--- config.mk ---
export PLATFORM = asap7
export DESIGN_NAME = adder_subtractor_4bit
export DESIGN_NICKNAME = d
export VERILOG_FILES = /design/src/rtl/adder_subtractor_4bit.sv
export SDC_FILE = /design/constraint.sdc
export NUM_CORES = 1
export LEC_CHECK = 0
export ABC_AREA = 1
export BUFFER_PORTS_ARGS = -buffer_cell BUFx4_ASAP7_75t_R
export CAP_MARGIN = 20
export CORE_AREA = 2 2 6.1 6.3
export CORNER = BC
export CTS_CLUSTER_SIZE = 25
export DETAILED_ROUTE_END_ITERATION = 10
export DIE_AREA = 0 0 8.1 8.3
export SYNTH_ARGS = -nofsm -noshare
export SYNTH_HDL_FRONTEND = slang
export SYNTH_SLANG_ARGS = --single-unit
--- constraint.sdc ---
# times in ps, capacitances in fF
create_clock -name clk -period 290 [get_ports clk]
set_input_delay 58 -clock clk [delete_from_list [all_inputs] [get_ports clk]]
set_output_delay 58 -clock clk [all_outputs]
set_load 1 [all_outputs]
--- src/rtl/adder_subtractor_4bit.sv ---
// Registered ripple-carry adder/subtractor with carry, overflow and zero flags.
// mode=1 inverts B and injects a carry-in, giving A - B in two's complement.
module adder_subtractor_4bit #(
    parameter int WIDTH = 4
) (
    input  logic             clk,
    input  logic             rst,
    input  logic [WIDTH-1:0] A,
    input  logic [WIDTH-1:0] B,
    input  logic             mode,
    output logic [WIDTH-1:0] Sum,
    output logic             CarryOut,
    output logic             Overflow,
    output logic             Zero
);

    logic [WIDTH-1:0] bx;
    logic [WIDTH-1:0] sum_d;
    logic [WIDTH:0]   c;
    logic             carry_d;
    logic             ovf_d;
    logic             zero_d;

    logic [WIDTH-1:0] sum_q;
    logic             carry_q;
    logic             ovf_q;
    logic             zero_q;

    always_comb begin
        bx    = B ^ {WIDTH{mode}};
        sum_d = '0;
        c     = '0;
        c[0]  = mode;
        // Full-adder cells, rippling LSB to MSB
        for (int i = 0; i < WIDTH; i++) begin
            sum_d[i] = A[i] ^ bx[i] ^ c[i];
            c[i+1]   = (A[i] & bx[i]) | (c[i] & (A[i] ^ bx[i]));
        end
        carry_d = c[WIDTH];
        ovf_d   = c[WIDTH] ^ c[WIDTH-1];
        zero_d  = (sum_d == '0);
    end

    always_ff @(posedge clk) begin
        if (rst) begin
            sum_q   <= '0;
            carry_q <= 1'b0;
            ovf_q   <= 1'b0;
            zero_q  <= 1'b1;
        end else begin
            sum_q   <= sum_d;
            carry_q <= carry_d;
            ovf_q   <= ovf_d;
            zero_q  <= zero_d;
        end
    end

    assign Sum      = sum_q;
    assign CarryOut = carry_q;
    assign Overflow = ovf_q;
    assign Zero     = zero_q;

endmodule

# Yosys cells after proc, flatten, opt, wreduce, memory -nomap -nowiden
# Cells that the tools add are included.
[totals]
reg_bits = 7
latchBits = 0
ram_bits = 0
rom_bits = 0
inputBits = 11
output_inout_bits = 7
elab_cells = 27
memories = 0
[classes]
n_addsub = 0
n_mul = 0
div = 0
magnitude_cmp = 0
n_eq_ne = 0
shift = 0
n_mux = 0
bitwise_logic = 22
n_reduce_logical = 1
[op_table]
columns = ["cell", "count"]
rows = [
  ["1-bit XOR", 9],
  ["1-bit AND", 8],
  ["4-bit logical NOT", 1],
  ["1-bit OR", 4],
  ["4-bit XOR", 1],
]

# Depth between registers and ports, before layout
# Gate-level depths: netlist (run 1).
[depth]
depth_word = 11
mapped_depth = 9
depth_no_buf = 9

# Worst setup path after synthesis (run 1)
# Ideal clock, no wire load.
[synth_timing]
path_kind = "input to register"
startpoint = "input port B[1]"
endpoint = "register zero_q, in the netlist Zero"
setup_time_ps = 15.3
t_arrival_ps = 237.3
required_time_ps = 274.7
path_slack_ps = 37.3
path_stages = 8
n_path_buf = 0
cell_sequence = "XNOR2x2 FAx1 INVx1 FAx1 FAx1 INVx1 OR3x1 OAI21x1"
[synth_between]
elab_chain_len = 8
elab_cells_between_ends = 11
cone_classes = "10 x bitwise; 1 x reduce/logical"
[synth_rtl]
columns = ["item", "line_no", "rtl"]
rows = [
  ["start, declared", "9", "input logic [WIDTH-1:0] B,"],
  ["4-bit XOR *", "30", "bx = B ^ {WIDTH{mode}};"],
  ["1-bit XOR", "36, 37", ""],
  ["1-bit AND", "37", "c[i+1] = (A[i] & bx[i]) | (c[i] & (A[i] ^ bx[i]));"],
  ["1-bit OR", "37", ""],
  ["1-bit AND", "37", ""],
  ["1-bit OR", "37", ""],
  ["1-bit XOR", "36", "sum_d[i] = A[i] ^ bx[i] ^ c[i];"],
  ["4-bit logical NOT *", "41", "zero_d = (sum_d == '0);"],
  ["end signal, assigned", "54", "zero_q <= zero_d;"],
  ["end, declared", "27", "logic zero_q;"],
]
# Every way passes the cells marked *; elsewhere a longest branch is shown, timed or not.
# A chain may end at the register's enable or synchronous reset.

# Worst setup path in the final report (run 1)
[layout_timing]
startpoint = "input port mode"
endpoint = "register zero_q, in the netlist Zero"
[layout_between]
elab_chain_len = 10
elab_cells_between_ends = 19
cone_classes = "18 x bitwise; 1 x reduce/logical"
[layout_rtl]
columns = ["item", "line_no", "rtl"]
rows = [
  ["start, declared", "10", "input logic mode,"],
  ["4-bit XOR", "30", ""],
  ["1-bit XOR", "36, 37", ""],
  ["1-bit AND", "37", ""],
  ["1-bit OR", "37", ""],
  ["1-bit AND", "37", ""],
  ["1-bit OR", "37", ""],
  ["1-bit AND", "37", ""],
  ["1-bit OR", "37", ""],
  ["1-bit XOR", "36", ""],
  ["4-bit logical NOT *", "41", ""],
]
# Marks and branches as above.

==> flow_metrics.tcl, run 1 <==
set metrics [dict create \
    status "finished, final reports clean" \
    worst_slew_pin_slew_ps 61.2 \
    diodes 0 \
    routedWlPerCell_um 0.926 \
    setup_viol 0 \
    mostFrequentLayoutCell "BUFx4" \
    wl_m3_um 29 \
    grt_pass1_vias 339 \
    cp_data_required_time_ps 308 \
    cts_made_buffers 3 \
    slowest_stage "FAx1" \
    ctsResizeCount 0 \
    peakVddDrop_mv 2.87 \
    min_period_over_period_pct 83.8 \
    pwr-share-clk_pct 26.2 \
    ant_nets 0 \
    drv_slew 0 \
    cp.arrival_ps 261 \
    core_um2 16.2 \
    route.top_layer_used "M5" \
    synth_fa_ha_area_share_pct 11.2 \
    crit_path_end_kind "register" \
    sw_frac_of_total_pct 27.0 \
    cts_setup_buffers 0 \
    grt_max_degree 6 \
    powerDensity_mw_per_mm2 14000 \
    gr-total-overflow 0 \
    worst-path-buf-inv 3 \
    final_hold_viol_count 0 \
    max_stage_delay_ps 48 \
    postSynthCellCount 43 \
    p_total_uw 119 \
    synth_comb_area_leader "simple AND/OR/NAND/NOR gates" \
    path_delay_family "adder cells" \
    wl_um 88 \
    p_seq_share_pct 37.3 \
    dp_cells 91 \
    start_kind "primary input" \
    ys_seq_elements 7 \
    grt_pass1_wl_um 147 \
    maxCapViolCount 0 \
    synth_area_per_cell_um2 0.127 \
    cts_sinks 7 \
    pwr-share-comb_pct 36.5 \
    timing.slew.headroom_pct 80.9 \
    path_cells "BUFx4 > XNOR2x2 > FAx1 > INVx1 > FAx1 > FAx1 > INVx1 > OR3x1 > OAI21x1" \
    rsz0062_at_grt "false" \
    netSwitchingPower_uw 32.0 \
    syn2layout_area_growth_pct 54.7 \
    finalNonFillerCells 95 \
    die_x_um 8.10 \
    worstPathMaxFanout 5 \
    synth-simple-area-share_pct 19.7 \
    p_int_uw 86.7 \
    worst_path_most_repeated_cell "FAx1" \
    clockBufferDepth 2 \
    cts_hold_buf 0 \
    tns_ps 0 \
    min_path_cells 2 \
    synth_compound_area_share_pct 5.87 \
    wl_m2_um 34 \
    cts.htree.levels 1 \
    dp_hpwl_um 83.6 \
    cts_tree "done" \
    hp-class "in2reg" \
    synth_xor_area_share_pct 14.7 \
    drtIter0Drc 0 \
    ys_warn_count 1 \
    clock.fmax_mhz 4120 \
    initial_utilization_pct 33.8 \
    die_y_um 8.30 \
    path_clk_slew_ps 11 \
    leakage_uw 0.00503 \
    netlist.area_leader.share_pct 37.3 \
    synth_cell_type_count 11 \
    via_per_inst 3.61 \
    most-common-layout-cells "17 x BUFx4, 14 x INVx1, 7 x DFFHQNx1" \
    vias 343 \
    syn_nets 57 \
    dr_wl_m4_um 16 \
    root_buffer "BUFx2" \
    hold_start "rst" \
    synth-seq-area-share_pct 37.3 \
    final_util_pct 52.3 \
    criticalPathCategory "in2reg" \
    place.gp.congestion 0.486 \
    grt_use_total_pct 1.82 \
    hold_end "CarryOut" \
    min_period_ps 243 \
    drc 0 \
    layout.nets 80 \
    drtPass1Iterations 1 \
    final_layout_size_suffix_gt1_share_pct 50.8 \
    row_count 15 \
    hold_slack_ps 42.0 \
    syn_area_um2 5.47 \
    ios 18 \
    yosysTopAreaCell "DFFHQNx1" \
    dieArea_um2 67.2 \
    netlist_top_cells_area "DFFHQNx1 37%, FAx1 11%, INVx1 11%, XNOR2x2 8.8%, AND2x2 6.4%" \
    portBuffers 17 \
]
[power by group through the flow]
stage               Clock, uW  Sequential (uW)  Combinational [uW]
global route             33.2             44.4                45.5
floorplan                   0             45.2                25.9
finish                   31.1             44.3                43.4
detailed placement          0             45.2                44.0
global placement            0             45.2                43.9
CTS                      31.6             44.3                44.1
[worst max-delay path by stage]
stage | cells past startpoint | from | to | slack (ps)
finish | 9 | mode | Zero | 47
global route | 9 | mode | Zero | 38
detailed placement | 9 | mode | Zero | 13
global placement | 9 | mode | Zero | 15
floorplan | 8 | B[1] | Zero | 37
CTS | 9 | mode | Zero | 45
[layer usage]
layer | up-vias | global-route usage (%)
M1 | 156 | -
M2 | 154 | 3.01
M3 | 25 | 2.41
M4 | 8 | 1.86
M5 | 0 | 2.05
M6 | 0 | 0
M7 | - | 0
[cells by family (layout without fill, tap and decap cells)]
| family | count (synthesis) | count (layout) |
|---|---|---|
| buffers and inverters | 14 | 36 |
| and+or+nand+nor | 11 | 11 |
| xor gates and xnor gates | 5 | 5 |
| adders and majority gates | 3 | 3 |
| DFF | 7 | 7 |
| AOI/OAI and AO/OA | 3 | 3 |
[cell type report]
cell class / count / area (um2)
well taps: 30 / 0.875
fillers: 89 / 7.73
inverters: 14 / 0.612
flip-flops and latches: 7 / 2.04
multi-input cells: 22 / 2.81
repair buffers: 18 / 1.82
clock buffers: 4 / 0.292
[Yosys cell counts]
master,n
DFFHQNx1,7
OAI21x1,2
NOR2x2,2
OR3x1,1
INVx1,14
FAx1,3
NOR2x1,4
XOR2x2,2
AND2x2,4
AO21x1,1
XNOR2x2,3
[metrics by stage]
| stage | area [um2] | worst slack (ps) |
|---|---|---|
| floorplan | 5.47 | 37.3 |
| global placement | 8.16 | 14.9 |
| detailed placement | 8.16 | 12.7 |
| CTS | 8.46 | 45.4 |
| global route | 8.46 | 38.0 |
| finish | 8.46 | 47.0 |
[registers in the layout, summed over array words and instances (netlist names)]
name / count
Sum: 4
CarryOut: 1
Overflow: 1
Zero: 1
Power figures use the tool's default switching activity.
==> run 2: changes to the inputs <==
==> constraint.sdc (replaced) <==
# times in ps, capacitances in fF
create_clock -name clk -period 200 [get_ports clk]
set_input_delay 40 -clock clk [delete_from_list [all_inputs] [get_ports clk]]
set_output_delay 40 -clock clk [all_outputs]
set_load 1 [all_outputs]
==> flow_metrics.tcl, run 2 (same netlist as run 1, synthesis figures left out) <==
set metrics [dict create \
    hp-class "in2reg" \
    hold_slack_ps 24.0 \
    dr_wl_m4_um 13 \
    routedWlPerCell_um 0.881 \
    timing.slew.headroom_pct 85.4 \
    maxCapViolCount 0 \
    dpl_cell_area_um2 8.51 \
    multi_input_area_um2 2.87 \
    crit_path_end_kind "register" \
    path_clk_slew_ps 11 \
    largest_reg_flops 4 \
    via_per_inst 3.57 \
    peakVddDrop_mv 4.60 \
    powerDensity_mw_per_mm2 19300 \
    final_layout_size_suffix_gt1_share_pct 57.7 \
    grt_max_degree 6 \
    core_um2 16.2 \
    slowest_stage "FAx1" \
    cp_data_required_time_ps 218 \
    portBuffers 17 \
    p_total_uw 181 \
    drtIter0Drc 6 \
    criticalPathCategory "in2reg" \
    min_period_ps 196 \
    worstPathMaxFanout 3 \
    wl_m2_um 27 \
    row_count 15 \
    finish.instance_area_um2 9.40 \
    tns_ps 0 \
    final_hold_viol_count 0 \
    diodes 0 \
    cts_sinks 7 \
    setup_viol 0 \
    dp_cells 95 \
    min_period_over_period_pct 98.1 \
    dieArea_um2 67.2 \
    grt_pass1_vias 366 \
    clockBufferDepth 2 \
    final-seq-area_um2 2.04 \
    most-common-layout-cells "13 x INVx1, 13 x BUFx4, 7 x DFFHQNx1, 7 x BUFx3" \
    status "finished, final reports clean" \
    cp.arrival_ps 214 \
    worst_path_most_repeated_cell "FAx1" \
    initial_utilization_pct 33.8 \
    clock.fmax_mhz 5100 \
    drc 0 \
    die_y_um 8.30 \
    worst_slew_pin_slew_ps 46.7 \
    rsz0062_at_grt "true" \
    layout.nets 86 \
    start_kind "primary input" \
    vias 361 \
    path_cells "BUFx12f > XNOR2x2 > FAx1 > INVx1 > FAx1 > FAx1 > INVx1 > OR3x1 > OAI21x1" \
    ios 18 \
    wl_um 89 \
    drv_slew 0 \
    drtPass1Iterations 4 \
    syn2layout_area_growth_pct 72.0 \
    cts_tree "done" \
    max_stage_delay_ps 42 \
    wl_m3_um 38 \
    root_buffer "BUFx2" \
    cts.htree.levels 1 \
    place.gp.congestion 0.471 \
    ant_nets 0 \
    finalNonFillerCells 101 \
    cts_made_buffers 3 \
    leakage_uw 0.00587 \
    grt_pass1_wl_um 153 \
    grt_use_total_pct 1.87 \
    gr-total-overflow 0 \
    fill_cells 96 \
    dp_hpwl_um 89.6 \
    die_x_um 8.10 \
]
## run 2: changes by cell type in the layout (fill, tap and decap cells not counted), sizes merged
cell,change
BUF,+6
## run 2: critical path, delay by kind of cell
kind                       cells  cell delay, ps
adders and majority gates      3              85
buffers and inverters          3              31
xor gates and xnor gates       1              26
and+or+nand+nor                1              22
AOI/OAI and AO/OA              1               9
## run 2: power by group
part           total (uW)  internal (uW)  switching (uW)
Combinational        71.7           44.5            27.3
Sequential           64.2           62.5            1.76
Clock                45.1           26.3            18.8
## run 2: path summary, 6_finish.rpt
check	from	to	cells after the start	slack (ps)
max	mode	Zero	9	4
min	rst	CarryOut	2	24
## run 2: area by class of cell
cell class              count  share of cell area, %
clock buffers               4                   3.10
inverters                  14                   6.67
multi-input cells          22                   30.5
flip-flops and latches      7                   21.7
well taps                  30                   9.30
repair buffers             24                   28.7
## run 2: through the flow
stage,worst slack (ps),utilization (%)
floorplan,-25.4,-
global placement,-42.9,52.6
detailed placement,-45.6,52.6
CTS,-3.47,57.6
global route,-1.94,58.1
finish,3.83,58.1
## run 2: routing by layer
layer | GRT usage (%) | share of wire (%)
M5 | 2.12 | 11
M6 | 0 | 0
M4 | 1.32 | 15
M7 | 0 | 0
M3 | 3.20 | 43
M2 | 2.80 | 30
## run 2: timing repair
item                                    in CTS  in global routing
setup buffers                                1                  1
endpoints found under the setup margin       2                  1
pin swaps                                    8                  6
hold buffers                                 0                  0
resized for setup                           10                  0
==> run 3: changes to the inputs <==
--- a/config.mk
+++ b/config.mk
@@ -8,11 +8,14 @@
 export ABC_AREA = 1
 export BUFFER_PORTS_ARGS = -buffer_cell BUFx4_ASAP7_75t_R
 export CAP_MARGIN = 20
-export CORE_AREA = 2 2 6.1 6.3
+export CELL_PAD_IN_SITES_DETAIL_PLACEMENT = 0
+export CELL_PAD_IN_SITES_GLOBAL_PLACEMENT = 1
+export CORE_AREA = 2 2 6.3 6.5
 export CORNER = BC
 export CTS_CLUSTER_SIZE = 25
 export DETAILED_ROUTE_END_ITERATION = 10
-export DIE_AREA = 0 0 8.1 8.3
+export DIE_AREA = 0 0 8.3 8.5
+export PLACE_DENSITY_LB_ADDON = 0.1
 export SYNTH_ARGS = -nofsm -noshare
 export SYNTH_HDL_FRONTEND = slang
 export SYNTH_SLANG_ARGS = --single-unit
==> flow_metrics.tcl, run 3 (same netlist as run 1, synthesis figures left out) <==
set metrics [dict create \
    status "finished, final reports clean" \
    powerDensity_mw_per_mm2 19100 \
    p_total_uw 179 \
    drc 0 \
    place.gp.congestion 0.478 \
    crit_start "mode" \
    via_per_inst 3.30 \
    drv_slew 0 \
    cts_made_buffers 3 \
    cts.htree.levels 1 \
    layout.nets 85 \
    row_count 16 \
    hp-class "in2reg" \
    routedWlPerCell_um 0.824 \
    path_clk_slew_ps 10 \
    final-seq-area_um2 2.04 \
    leakage_uw 0.00581 \
    hold_end "CarryOut" \
    dp_cells 98 \
    drtIter0Drc 9 \
    multi_input_area_um2 2.87 \
    wl_um 84 \
    drtPass1Iterations 2 \
    final_layout_size_suffix_gt1_share_pct 57.1 \
    core_um2 18.2 \
    rsz0062_at_grt "true" \
    clockBufferDepth 2 \
    timing.slew.headroom_pct 85.2 \
    ant_nets 0 \
    peakVddDrop_mv 4.17 \
    largest_reg_flops 4 \
    cts_hold_buf 0 \
    worst_slew_pin_slew_ps 47.2 \
    hold_start "rst" \
    cts_sinks 7 \
    die_x_um 8.30 \
    clock.fmax_mhz 5030 \
    min_period_ps 199 \
    final_hold_viol_count 0 \
    min_path_cells 2 \
    cts_tree "done" \
    min_period_over_period_pct 99.5 \
    dr_wl_m4_um 14 \
    diodes 0 \
    die_y_um 8.50 \
    syn2layout_area_growth_pct 71.5 \
    preCtsSetupSlack_ps -42.6 \
    criticalPathCategory "in2reg" \
    dp_hpwl_um 86.4 \
    route.top_layer_used "M5" \
    gr-total-overflow 0 \
    cp.arrival_ps 216 \
    root_buffer "BUFx2" \
    finalWorstSetupSlack_ps 1.07 \
    vias 337 \
    grt_pass1_vias 373 \
    start_kind "primary input" \
    crit_path_end_kind "register" \
    wl_m2_um 30 \
    maxCapViolCount 0 \
    setup_viol 0 \
    wl_m3_um 28 \
    initial_utilization_pct 30.1 \
    ios 18 \
    grt_pass1_wl_um 143 \
    final_util_pct 51.5 \
    worstPathMaxFanout 3 \
    most-common-layout-cells "13 x INVx1, 13 x BUFx4, 7 x DFFHQNx1, 6 x BUFx3" \
    cp_data_required_time_ps 217 \
    finalNonFillerCells 102 \
    portBuffers 17 \
    grt_use_total_pct 1.66 \
    fill_cells 103 \
    grt_max_degree 6 \
    dieArea_um2 70.6 \
]
-- run 3: how the worst max path moves through the flow --
| stage | to | slack (ps) | cells past startpoint |
|---|---|---|---|
| 2_1_floorplan | Zero | -25 | 8 |
| 3_3_place_gp | Zero | -43 | 9 |
| 3_5_place_dp | Zero | -43 | 10 |
| 4_1_cts | Zero | -8 | 10 |
| 5_1_grt | Zero | -7 | 9 |
| 6_report | Zero | 1 | 9 |
-- run 3: layer usage --
metal,track usage (%),vias up
M7,0,-
M6,0,0
M5,1.95,0
M4,1.23,7
M3,2.59,20
M2,2.69,144
M1,-,166
-- run 3: metrics by stage --
stage / instance area [um2] / hold slack, ps / setup TNS [ps]
final: 9.37 / 24.5 / 0
after global routing: 9.37 / 23.7 / -6.96
after global placement: 8.66 / 53.6 / -86.5
after CTS: 9.37 / 24.2 / -8.40
after detailed placement: 8.66 / 53.7 / -85.4
after floorplan: 5.47 / 35.2 / -25.4
-- run 3: area by class of cell --
class                   instances  share of cell area, %
multi-input cells              22                   30.6
flip-flops and latches          7                   21.8
clock buffers                   4                   3.11
well taps                      32                   9.95
inverters                      14                   6.69
repair buffers                 23                   27.8
-- run 3: critical path, cell delays in order --
cell	delay, ps
BUFx12f	10
XNOR2x2	26
FAx1	15
INVx1	12
FAx1	28
FAx1	44
INVx1	10
OR3x1	22
OAI21x1	9
-- run 3: where the power goes --
part,switching (uW),total [uW],internal [uW]
registers,1.74,64.2,62.5
clock network,18.0,44.3,26.3
logic,27.1,70.3,43.2
total,46.8,179,132
-- run 3: what timing repair did --
action,4_1_cts,5_1_grt
gates resized for setup,10,0
endpoints found under the setup margin,1,2
endpoints found under the hold margin,0,0
setup buffers,0,1
pin swaps,8,6
